==> src/rtl/match_sequencer.sv <==
// Match flow controller for a two-player paddle game: serve, rally, pause, scoring and game over.
// Optional build macro MATCH_WIN_BY_TWO_EN requires a two-point lead to win (a point from 99 always wins).
module match_sequencer #(
  parameter int unsigned WIN_SCORE   = 11,
  parameter int unsigned SERVE_TICKS = 50
) (
  input  logic       clk100Hz,
  input  logic       reset,
  input  logic       p1_ready,
  input  logic       p2_ready,
  input  logic       pause_sw,
  input  logic       point_p1,
  input  logic       point_p2,
  input  logic [1:0] rnd_dir,
  output logic [2:0] state,
  output logic       ball_run,
  output logic       serve_load,
  output logic       serve_dx_neg,
  output logic       serve_dy_neg,
  output logic [3:0] s1_tens,
  output logic [3:0] s1_ones,
  output logic [3:0] s2_tens,
  output logic [3:0] s2_ones,
  output logic [1:0] winner
);

  typedef enum logic [2:0] {
    IDLE   = 3'b000,
    RALLY  = 3'b001,
    PAUSED = 3'b010,
    OVER   = 3'b011,
    SERVE  = 3'b100
  } state_t;

  localparam logic [6:0] WIN7      = 7'(WIN_SCORE);
  localparam logic [6:0] MAX_SCORE = 7'd99;
  localparam logic [7:0] TICKS_M1  = 8'(SERVE_TICKS - 1);

  state_t     state_q, state_d;
  logic [7:0] cnt_q, cnt_d;
  logic [6:0] sc1_q, sc1_d, sc2_q, sc2_d;
  logic [1:0] win_q, win_d;
  logic       load_q, load_d;
  logic       dx_q, dx_d, dy_q, dy_d;

  logic [6:0] inc1, inc2;
  logic       win1, win2;
  logic       enter_serve;

  assign inc1 = (sc1_q == MAX_SCORE) ? MAX_SCORE : sc1_q + 7'd1;
  assign inc2 = (sc2_q == MAX_SCORE) ? MAX_SCORE : sc2_q + 7'd1;

`ifdef MATCH_WIN_BY_TWO_EN
  logic signed [7:0] lead1, lead2;
  assign lead1 = $signed({1'b0, inc1}) - $signed({1'b0, sc2_q});
  assign lead2 = $signed({1'b0, inc2}) - $signed({1'b0, sc1_q});
  // Saturation freezes the lead at 99, so any point scored from 99 decides the game.
  assign win1  = (inc1 >= WIN7) && ((lead1 >= 8'sd2) || (sc1_q == MAX_SCORE));
  assign win2  = (inc2 >= WIN7) && ((lead2 >= 8'sd2) || (sc2_q == MAX_SCORE));
`else
  assign win1  = (inc1 >= WIN7);
  assign win2  = (inc2 >= WIN7);
`endif

  always_comb begin
    state_d     = state_q;
    cnt_d       = cnt_q;
    sc1_d       = sc1_q;
    sc2_d       = sc2_q;
    win_d       = win_q;
    load_d      = 1'b0;
    dx_d        = dx_q;
    dy_d        = dy_q;
    enter_serve = 1'b0;

    unique case (state_q)
      IDLE: if (p1_ready && p2_ready) enter_serve = 1'b1;
      SERVE: begin
        if (cnt_q == TICKS_M1) begin
          state_d = RALLY;
          cnt_d   = '0;
        end else begin
          cnt_d = cnt_q + 8'd1;
        end
      end
      RALLY: begin
        if (point_p1) begin
          sc1_d = inc1;
          if (win1) begin
            state_d = OVER;
            win_d   = 2'b01;
          end else begin
            enter_serve = 1'b1;
          end
        end else if (point_p2) begin
          sc2_d = inc2;
          if (win2) begin
            state_d = OVER;
            win_d   = 2'b10;
          end else begin
            enter_serve = 1'b1;
          end
        end else if (pause_sw) begin
          state_d = PAUSED;
        end
      end
      PAUSED: if (!pause_sw) state_d = RALLY;
      OVER: begin
        if (p1_ready && p2_ready) begin
          state_d = IDLE;
          sc1_d   = '0;
          sc2_d   = '0;
          win_d   = '0;
        end
      end
      default: state_d = IDLE;
    endcase

    // Direction is latched on the entry edge so it is valid alongside serve_load.
    if (enter_serve) begin
      state_d = SERVE;
      cnt_d   = '0;
      load_d  = 1'b1;
      dx_d    = rnd_dir[0];
      dy_d    = rnd_dir[1];
    end
  end

  always_ff @(posedge clk100Hz) begin
    if (reset) begin
      state_q <= IDLE;
      cnt_q   <= '0;
      sc1_q   <= '0;
      sc2_q   <= '0;
      win_q   <= '0;
      load_q  <= 1'b0;
      dx_q    <= 1'b0;
      dy_q    <= 1'b0;
    end else begin
      state_q <= state_d;
      cnt_q   <= cnt_d;
      sc1_q   <= sc1_d;
      sc2_q   <= sc2_d;
      win_q   <= win_d;
      load_q  <= load_d;
      dx_q    <= dx_d;
      dy_q    <= dy_d;
    end
  end

  assign state        = state_q;
  assign ball_run     = (state_q == RALLY);
  assign serve_load   = load_q;
  assign serve_dx_neg = dx_q;
  assign serve_dy_neg = dy_q;
  assign winner       = win_q;
  assign s1_tens      = 4'(sc1_q / 7'd10);
  assign s1_ones      = 4'(sc1_q % 7'd10);
  assign s2_tens      = 4'(sc2_q / 7'd10);
  assign s2_ones      = 4'(sc2_q % 7'd10);

endmodule

==> config.mk <==
export PLATFORM = asap7
export DESIGN_NAME = match_sequencer
export DESIGN_NICKNAME = d
export VERILOG_FILES = /design/src/rtl/match_sequencer.sv
export SDC_FILE = /design/constraint.sdc
export NUM_CORES = 1
export LEC_CHECK = 0
export BUFFER_PORTS_ARGS = -buffer_cell BUFx2_ASAP7_75t_R
export CELL_PAD_IN_SITES_DETAIL_PLACEMENT = 1
export CELL_PAD_IN_SITES_GLOBAL_PLACEMENT = 2
export CORE_AREA = 1.2 1.2 11.1 11.3
export CORNER = TC
export CTS_CLUSTER_SIZE = 30
export DETAILED_ROUTE_END_ITERATION = 8
export DIE_AREA = 0 0 12.3 12.5
export GPL_TIMING_DRIVEN = 0
export PLACE_DENSITY_LB_ADDON = 0.1
export SYNTH_ARGS = -nofsm -noshare
export SYNTH_HDL_FRONTEND = slang
export SYNTH_SLANG_ARGS = --single-unit
==> constraint.sdc <==
# times in ps, capacitances in fF
create_clock -name clk100Hz -period 530 [get_ports clk100Hz]
set_input_delay 106 -clock clk100Hz [delete_from_list [all_inputs] [get_ports clk100Hz]]
set_output_delay 106 -clock clk100Hz [all_outputs]
set_load 5 [all_outputs]
==> results of run 1 <==
==> critical path, stage by stage, from the launching register on <==
cell,delay (ps)
DFFHQNx1,68
BUFx2,43
INVx1,35
MAJx2,39
AO22x1,25
AO221x1,32
BUFx2,21
XNOR2x2,28
BUFx2,27
==> final cells by class <==
cell class                 count  area [um^2]  share of cell area [%]
multi-input combinational    245        25.24                   59.06
timing repair buffer          32        2.333                   5.459
buffer                        28        2.406                   5.629
sequential                    30        8.748                   20.47
clock buffer                   6       0.4811                   1.126
inverter                      32        1.429                   3.344
tap                           72        2.100                   4.913
==> sequential cells by signal, indices dropped and copies added, names as in the netlist <==
signal,flops
sc1_q,7
serve_dy_neg,1
winner,2
serve_load,1
state,3
serve_dx_neg,1
sc2_q,7
cnt_q,8
==> synthesized netlist by cell type (all sizes together) (3+ instances only) <==
library cell | instances | share of area [%]
AND2 | 19 | 4.5
AND3 | 23 | 5.3
AND4 | 13 | 3.6
AO21 | 25 | 5.8
AO22 | 4 | 1.4
AO221 | 8 | 3.1
AO32 | 10 | 3.1
AOI21 | 5 | 1.5
AOI211 | 3 | 1.4
BUF | 28 | 6.4
DFFHQN | 30 | 23
INV | 32 | 3.8
MAJ | 4 | 1.4
NAND2 | 24 | 5.6
NOR2 | 22 | 5.1
OA21 | 20 | 5.4
OA211 | 8 | 2.5
OAI21 | 8 | 2.5
OR2 | 10 | 2.3
OR3 | 13 | 3.0
OR4 | 8 | 2.2
OR5 | 3 | 0.93
XNOR2 | 5 | 2.1
==> routing by layer <==
| layer | part of all wire (%) | vias up | track usage, % |
|---|---|---|---|
| M7 | 0 | - | 0 |
| M6 | 0 | 0 | 0 |
| M5 | 1.7 | 0 | 1.584 |
| M4 | 6.2 | 18 | 1.903 |
| M3 | 47 | 136 | 13.82 |
| M2 | 45 | 1708 | 16.35 |
| M1 | - | 1272 | - |
==> logic make-up (layout without fill, tap and decap cells) <==
kind of cell             after synthesis  after routing  share of synthesized area [%]
AO/OA/AOI/OAI                         96             96                          28.72
buffers and inverters                 60             98                          10.14
flip-flops                            30             30                          23.13
adder cells (fa/ha/maj)                4              4                          1.388
XOR/XNOR                               7              7                          2.968
AND/OR/NAND/NOR                      138            138                          33.65
==> worst max path at each step <==
stage / startpoint / endpoint / cells after the start
finish: sc1_q[1] / s1_ones[1] / 8
global route: sc1_q[1] / s1_ones[1] / 8
CTS: sc2_q[2] / s2_ones[1] / 9
detailed placement: sc1_q[1] / s1_ones[1] / 8
global placement: sc2_q[2] / s2_ones[1] / 9
floorplan: sc1_q[1] / s1_ones[1] / 7
==> metrics by stage <==
| stage | area (um^2) | util (%) |
|---|---|---|
| 3_5_place_dp | 42.25 | 44.23 |
| 4_1_cts | 42.73 | 44.73 |
| 5_1_grt | 42.73 | 44.73 |
| 6_report | 42.73 | 44.73 |
| 2_1_floorplan | 37.82 | - |
| 3_3_place_gp | 42.25 | 44.23 |
==> power by group <==
part           internal [mW]  total (mW)  switching, mW
combinational        0.00423      0.0107        0.00644
sequential            0.0676      0.0681       0.000508
clock                 0.0131      0.0346         0.0215
==> results.yml, run 1 <==
sta:
  rsz0062_at_grt: "no"
  setup_violations: 0
  fin_tns_setup_ps: 0
  slew_headroom_pct: 73.59
  final.period_utilization_pct: 89.55
  fmax_ghz: 2.107
  fin_skew_ps: 4.187
  fin_ws_ps: 55.38
  maxSlewViolCount: 0
  holdWs_ps: 68.24
  fin_crit_ps: 474.6
  hold_viol: 0
  tightest_slew_ps: 84.52
routing:
  wl_m2_um: 383
  wl_per_cell_um: 1.933
  wl_m4_um: 53
  drcViolationCount: 0
  via_per_inst: 7.043
  dr_wl_m3_um: 408
  postRouteAntennaNets: 0
  num_vias: 3134
  drt_iter0_drc: 89
  finalWirelength_um: 860
  first_pass_iters: 4
cts:
  clock_sinks: 30
  cts_resized: 0
  numCtsBuffers: 5
  path_clk_slew_ps: 28
  worstSkewPairLatency_ps: 50
  cts_tree: "done"
  ctsLongestPathBuffers: 2
  postCtsSetupBuffers: 0
  cts_max_level: 2
  cts_hold_buf: 0
  clockRootBuffer: "BUFx2"
layout:
  antenna_cells: 0
  finalNonFillerCells: 445
  final_common_cell: "BUFx2"
  layout_common_cells: "58 x BUFx2, 30 x INVx1, 30 x DFFHQNx1, 25 x AO21x1, 24 x NAND2x1"
  finalNetCount: 383
  drive_gt1_share_pct: 37.80
  nFillCells: 701
  area_growth_pct: 12.99
placement:
  dp_hpwl_um: 656.8
  portBuffers: 32
  place.gp.congestion: 0.5417
  dpl_worst_slack_ps: 114.6
  dpl.cell_count: 439
yosys:
  ys_ff_latch: 30
  synth_warnings: 1
  syn_inst: 335
  synth-seq-area-share_pct: 23.13
  syn_avg_cell_area_um2: 0.1129
  syn_nets: 344
  ys_dominant_reg_cell: "DFFHQNx1"
  syn_area_um2: 37.82
  synth-async-reset-ratio_pct: 0
  netlist-cell-type-count: 36
pwr:
  peakVddDrop_mv: 0.8356
  p_leak_nw: 46.06
  power.total_uw: 113.4
  powerDensity_nw_per_um2: 2653
global_routing:
  gr-total-overflow: 0
  grt_max_degree: 11
  grt_pass1_wl_um: 1422
  grt_pass1_vias: 3042
  gr-usage-all-layers_pct: 6.962
floorplan:
  die_w_um: 12.30
  start_util_pct: 39.59
  die_area_um2: 153.8
  placementRows: 36
  ios: 34
  coreArea_um2: 95.53
  fp.dieH_um: 12.50
min_path:
  min_delay_path_depth: 2
  hp-start: "cnt_q[7]"
  min_path_type: "reg -> reg"
  hold-path-endpoint: "cnt_q[7]"
critical_path:
  rr_endpoint: "state[0]"
  crit_type: "reg -> out"
  rrSetupSlack_ps: 196
  r2r_start: "sc1_q[3]"
  crit_required_ps: 424
  worstPathMaxFanout: 10
  crit_path_end_kind: "output port"
  r2r_cells: 7
  arrival_ps: 369
  setup.worst_path.start_class: "flip-flop"
flow_run:
  maxCapViolations: 0
status:
  status: "complete, no violations"
No activity file was read; power rests on OpenSTA's default activity.
==> run 2: changes to the inputs <==
--- a/config.mk
+++ b/config.mk
@@ -8,11 +8,12 @@
 export BUFFER_PORTS_ARGS = -buffer_cell BUFx2_ASAP7_75t_R
 export CELL_PAD_IN_SITES_DETAIL_PLACEMENT = 1
 export CELL_PAD_IN_SITES_GLOBAL_PLACEMENT = 2
-export CORE_AREA = 1.2 1.2 11.1 11.3
+export CORE_AREA = 1.2 1.2 9.9 12.3
 export CORNER = TC
+export CTS_BUF_LIST = BUFx2_ASAP7_75t_R BUFx4_ASAP7_75t_R BUFx8_ASAP7_75t_R
 export CTS_CLUSTER_SIZE = 30
 export DETAILED_ROUTE_END_ITERATION = 8
-export DIE_AREA = 0 0 12.3 12.5
+export DIE_AREA = 0 0 11.1 13.5
 export GPL_TIMING_DRIVEN = 0
 export PLACE_DENSITY_LB_ADDON = 0.1
 export SYNTH_ARGS = -nofsm -noshare
==> results.yml, run 2 (synthesized netlist as in run 1, its figures left out) <==
global_routing:
  gr-usage-all-layers_pct: 7.272
  grt_pass1_vias: 3069
  grt_max_degree: 11
  gr-total-overflow: 0
  grt_pass1_wl_um: 1442
critical_path:
  crit_buf_inv: 4
  path_delay_family: "buffers and inverters"
  path_cells: "BUFx2 -> INVx1 -> MAJx2 -> AO22x1 -> AO221x1 -> BUFx2 -> XNOR2x2 -> BUFx2"
  crit_path_end_kind: "output port"
  crit_type: "reg -> out"
  crit_required_ps: 424
  setup.worst_path.start_class: "flip-flop"
  arrival_ps: 376
  slowest_delay_ps: 66
  crit_top_cell: "BUFx2"
  critPathSlowestCell: "DFFHQNx1"
  worstPathMaxFanout: 10
placement:
  portBuffers: 32
  dpl.cell_count: 447
  place.gp.congestion: 0.5265
  place_area_um2: 42.49
  dpl_worst_slack_ps: 112.7
  dp_hpwl_um: 697.6
floorplan:
  die_area_um2: 149.9
  placementRows: 40
  ios: 34
  coreArea_um2: 93.31
  start_util_pct: 40.53
  die_w_um: 11.10
  fp.dieH_um: 13.50
layout:
  regMostFlops: "cnt_q"
  antenna_cells: 0
  nFillCells: 711
  reg.largest.list: "cnt_q: 8 flops, sc1_q: 7 flops, sc2_q: 7 flops"
  finalNetCount: 383
  layout_common_cells: "53 x BUFx2, 30 x INVx1, 30 x DFFHQNx1, 25 x AO21x1, 24 x NAND2x1"
  finalNonFillerCells: 455
  largest_reg_flops: 8
  fin_area_um2: 43.32
  drive_gt1_share_pct: 38.13
  area_growth_pct: 14.53
  final_common_cell: "BUFx2"
cts:
  clock_sinks: 30
  clockRootBuffer: "BUFx4"
  path_clk_slew_ps: 22
  cts_resized: 0
  cts_max_level: 2
  cts_hold_buf: 0
  cts_tree: "done"
  worstSkewPairLatency_ps: 55
  postCtsSetupBuffers: 0
  numCtsBuffers: 5
  ctsLongestPathBuffers: 2
pwr:
  p_clk_share_pct: 38.9
  pwr-share-seq_pct: 52.8
  p_comb_share_pct: 8.3
  peakVddDrop_mv: 1.247
  switchingPower_uw: 32.62
  sw_frac_of_total_pct: 25.24
  powerDensity_nw_per_um2: 2984
  internal_power_uw: 96.59
  p_leak_nw: 46.57
sta:
  fin_skew_ps: 3.473
  slew_headroom_pct: 75.79
  fmax_ghz: 2.077
  fin_ws_ps: 48.46
  fin_tns_setup_ps: 0
  rsz0062_at_grt: "no"
  hold_viol: 0
  maxSlewViolCount: 0
  setup_violations: 0
  fin_crit_ps: 481.5
  tightest_slew_ps: 77.46
  final.period_utilization_pct: 90.86
routing:
  drt_iter0_drc: 129
  postRouteAntennaNets: 0
  finalWirelength_um: 895
  wl_per_cell_um: 1.967
  first_pass_iters: 4
  via_per_inst: 7.007
  num_vias: 3188
  drcViolationCount: 0
min_path:
  min_path_type: "reg -> reg"
flow_run:
  maxCapViolations: 0
status:
  status: "complete, no violations"
-- run 2: worst paths after layout --
kind	cells after the start	slack, ps	startpoint	to
min	2	71	cnt_q[6]	cnt_q[6]
min reg2reg	2	71	cnt_q[6]	cnt_q[6]
max	8	48	sc1_q[1]	s1_ones[1]
max reg2reg	8	200	sc1_q[3]	cnt_q[1]
-- run 2: per-layer routing --
metal  global-route usage, %  wire (um)  part of all wire, %  up-vias
M1                         -          -                    -     1274
M2                     15.15        352                   39     1762
M3                     16.16        471                   53      120
M4                     1.527         33                  3.7       32
M5                     2.135         36                  4.0        0
M6                         0          0                    0        0
M7                         0          0                    0        -
-- run 2: area by class of cell --
| class | count | area [um^2] | share of cell area, % |
|---|---|---|---|
| sequential | 30 | 8.748 | 20.20 |
| timing repair buffer | 32 | 2.333 | 5.385 |
| clock inverter | 2 | 0.1458 | 0.3366 |
| buffer | 28 | 2.406 | 5.554 |
| tap | 80 | 2.333 | 5.385 |
| clock buffer | 6 | 0.6853 | 1.582 |
| inverter | 32 | 1.429 | 3.299 |
| multi-input combinational | 245 | 25.24 | 58.26 |
-- run 2: power by group through the flow --
stage,registers [mW],clock network (mW),logic (mW)
floorplan,0.0709,0,0.00778
global placement,0.0710,0,0.0108
detailed placement,0.0710,0,0.0108
CTS,0.0682,0.0510,0.0109
global route,0.0682,0.0531,0.0113
finish,0.0682,0.0503,0.0108
-- run 2: metrics by stage --
step	total power, mW	hold slack, ps	util (%)
4_1_cts	0.1301	70.51	46.42
5_1_grt	0.1326	73.51	46.42
6_report	0.1293	70.57	46.42
2_1_floorplan	0.07873	66.60	-
3_5_place_dp	0.08186	70.47	45.53
3_3_place_gp	0.08176	69.89	45.53
-- run 2: worst register-to-register path: stages (launching register included) --
cell      delay (ps)
DFFHQNx1          54
BUFx6f            24
OR4x1             47
AO33x2            48
NAND3x1           25
AND3x1            34
BUFx6f            23
AND2x4            29
AND4x2            35
==> run 3: changes to the inputs <==
--- a/config.mk
+++ b/config.mk
@@ -15,6 +15,7 @@
 export DETAILED_ROUTE_END_ITERATION = 8
 export DIE_AREA = 0 0 11.1 13.5
 export GPL_TIMING_DRIVEN = 0
+export MAX_ROUTING_LAYER = M5
 export PLACE_DENSITY_LB_ADDON = 0.1
 export SYNTH_ARGS = -nofsm -noshare
 export SYNTH_HDL_FRONTEND = slang
==> results.yml, run 3 (synthesized netlist as in run 1, its figures left out) <==
status:
  status: "complete, no violations"
pwr:
  p_clk_share_pct: 38.8
  pwr-share-seq_pct: 52.8
  sw_frac_of_total_pct: 25.19
  p_comb_share_pct: 8.3
  switchingPower_uw: 32.54
  power.total_uw: 129.2
  powerDensity_nw_per_um2: 2982
  internal_power_uw: 96.59
  p_leak_nw: 46.57
  peakVddDrop_mv: 1.242
critical_path:
  crit_required_ps: 424
  slowest_delay_ps: 66
  arrival_ps: 376
  crit_path_end_kind: "output port"
  crit_buf_inv: 4
  crit_type: "reg -> out"
  crit_top_cell: "BUFx2"
  worstPathMaxFanout: 10
  critPathSlowestCell: "DFFHQNx1"
  setup.worst_path.start: "sc1_q[1]"
  path_delay_family: "buffers and inverters"
  setup.worst_path.start_class: "flip-flop"
  r2r_start: "sc1_q[3]"
  path_cells: "BUFx2 -> INVx1 -> MAJx2 -> AO22x1 -> AO221x1 -> BUFx2 -> XNOR2x2 -> BUFx2"
global_routing:
  gr-usage-all-layers_pct: 9.472
  grt_max_degree: 11
  grt_pass1_wl_um: 1450
  grt_pass1_vias: 3037
  gr-total-overflow: 0
placement:
  dp_hpwl_um: 697.6
  portBuffers: 32
  place.gp.congestion: 0.5670
routing:
  first_pass_iters: 4
  drcViolationCount: 0
  dr_wl_m3_um: 476
  finalWirelength_um: 894
  wl_m4_um: 29
  via_per_inst: 7.011
  num_vias: 3190
  drt_iter0_drc: 135
  wl_m2_um: 354
  postRouteAntennaNets: 0
  wl_per_cell_um: 1.965
sta:
  rsz0062_at_grt: "no"
  tightest_slew_ps: 78.58
  slew_headroom_pct: 75.45
  hold_viol: 0
  fin_tns_setup_ps: 0
  maxSlewViolCount: 0
  fmax_ghz: 2.076
  fin_skew_ps: 3.238
  fin_crit_ps: 481.6
  setup_violations: 0
  final.period_utilization_pct: 90.86
cts:
  clock_sinks: 30
  cts_max_level: 2
  clockRootBuffer: "BUFx4"
  ctsLongestPathBuffers: 2
  path_clk_slew_ps: 22
  worstSkewPairLatency_ps: 55
  cts_tree: "done"
  cts_resized: 0
  numCtsBuffers: 5
  postCtsSetupBuffers: 0
  cts_hold_buf: 0
layout:
  regMostFlops: "cnt_q"
  largest_reg_flops: 8
  layout_common_cells: "53 x BUFx2, 30 x INVx1, 30 x DFFHQNx1, 25 x AO21x1, 24 x NAND2x1"
  reg.largest.list: "cnt_q: 8 flops, sc1_q: 7 flops, sc2_q: 7 flops"
  multi_input_area_um2: 25.24
  nFillCells: 711
  area_growth_pct: 14.53
  finalNetCount: 383
  drive_gt1_share_pct: 38.13
  antenna_cells: 0
  seq_area_um2: 8.748
  final_common_cell: "BUFx2"
min_path:
  min_path_type: "reg -> reg"
  hp-start: "cnt_q[6]"
floorplan:
  coreArea_um2: 93.31
  die_w_um: 11.10
  placementRows: 40
  fp.dieH_um: 13.50
  die_area_um2: 149.9
  ios: 34
  start_util_pct: 40.53
flow_run:
  maxCapViolations: 0
run 3: cell counts in the layout (fill, tap and decap cells not counted):
Identical to the previous run, type by type.
run 3: layout make-up:
type	instances	area share, %
tap	80	5.385
multi-input combinational	245	58.26
buffer	28	5.554
clock buffer	6	1.582
sequential	30	20.20
inverter	32	3.299
timing repair buffer	32	5.385
clock inverter	2	0.3366
run 3: final timing paths:
kind / to / slack, ps / cells after the start
hold reg to reg: cnt_q[6] / 70 / 2
hold / removal: cnt_q[6] / 70 / 2
setup reg to reg: cnt_q[1] / 197 / 8
setup / recovery: s1_ones[1] / 48 / 8
run 3: metal layers:
layer	up-vias	share of wire (%)	global-route usage (%)
M7	-	0	-
M6	0	0	-
M5	0	3.7	1.885
M4	32	3.2	1.474
M3	112	53	16.34
M2	1772	40	15.17
M1	1274	-	-
run 3: power groups by stage:
| stage | logic, mW | clock network [mW] | registers (mW) |
|---|---|---|---|
| 2_1_floorplan | 0.00778 | 0 | 0.0709 |
| 3_3_place_gp | 0.0108 | 0 | 0.0710 |
| 3_5_place_dp | 0.0108 | 0 | 0.0710 |
| 4_1_cts | 0.0109 | 0.0510 | 0.0682 |
| 5_1_grt | 0.0113 | 0.0531 | 0.0682 |
| 6_report | 0.0108 | 0.0502 | 0.0682 |
run 3: through the flow:
| step | instances | utilization [%] | cell area [um^2] | setup WS (ps) | hold slack [ps] |
|---|---|---|---|---|---|
| 5_1_grt | 455 | 46.42 | 43.32 | 41.25 | 73.51 |
| 3_3_place_gp | 447 | 45.53 | 42.49 | 112.1 | 69.89 |
| 3_5_place_dp | 447 | 45.53 | 42.49 | 112.6 | 70.48 |
| 2_1_floorplan | 335 | - | 37.82 | 139.9 | 66.60 |
| 6_report | 455 | 46.42 | 43.32 | 48.42 | 70.32 |
| 4_1_cts | 455 | 46.42 | 43.32 | 50.66 | 70.51 |
run 3: worst register-to-register path, stage delays in order (launching register included):
cell and delay (ps):
DFFHQNx1 55, BUFx6f 24, OR4x1 47, AO33x2 48
NAND3x1 26, AND3x1 35, BUFx6f 23, AND2x4 29
AND4x2 35
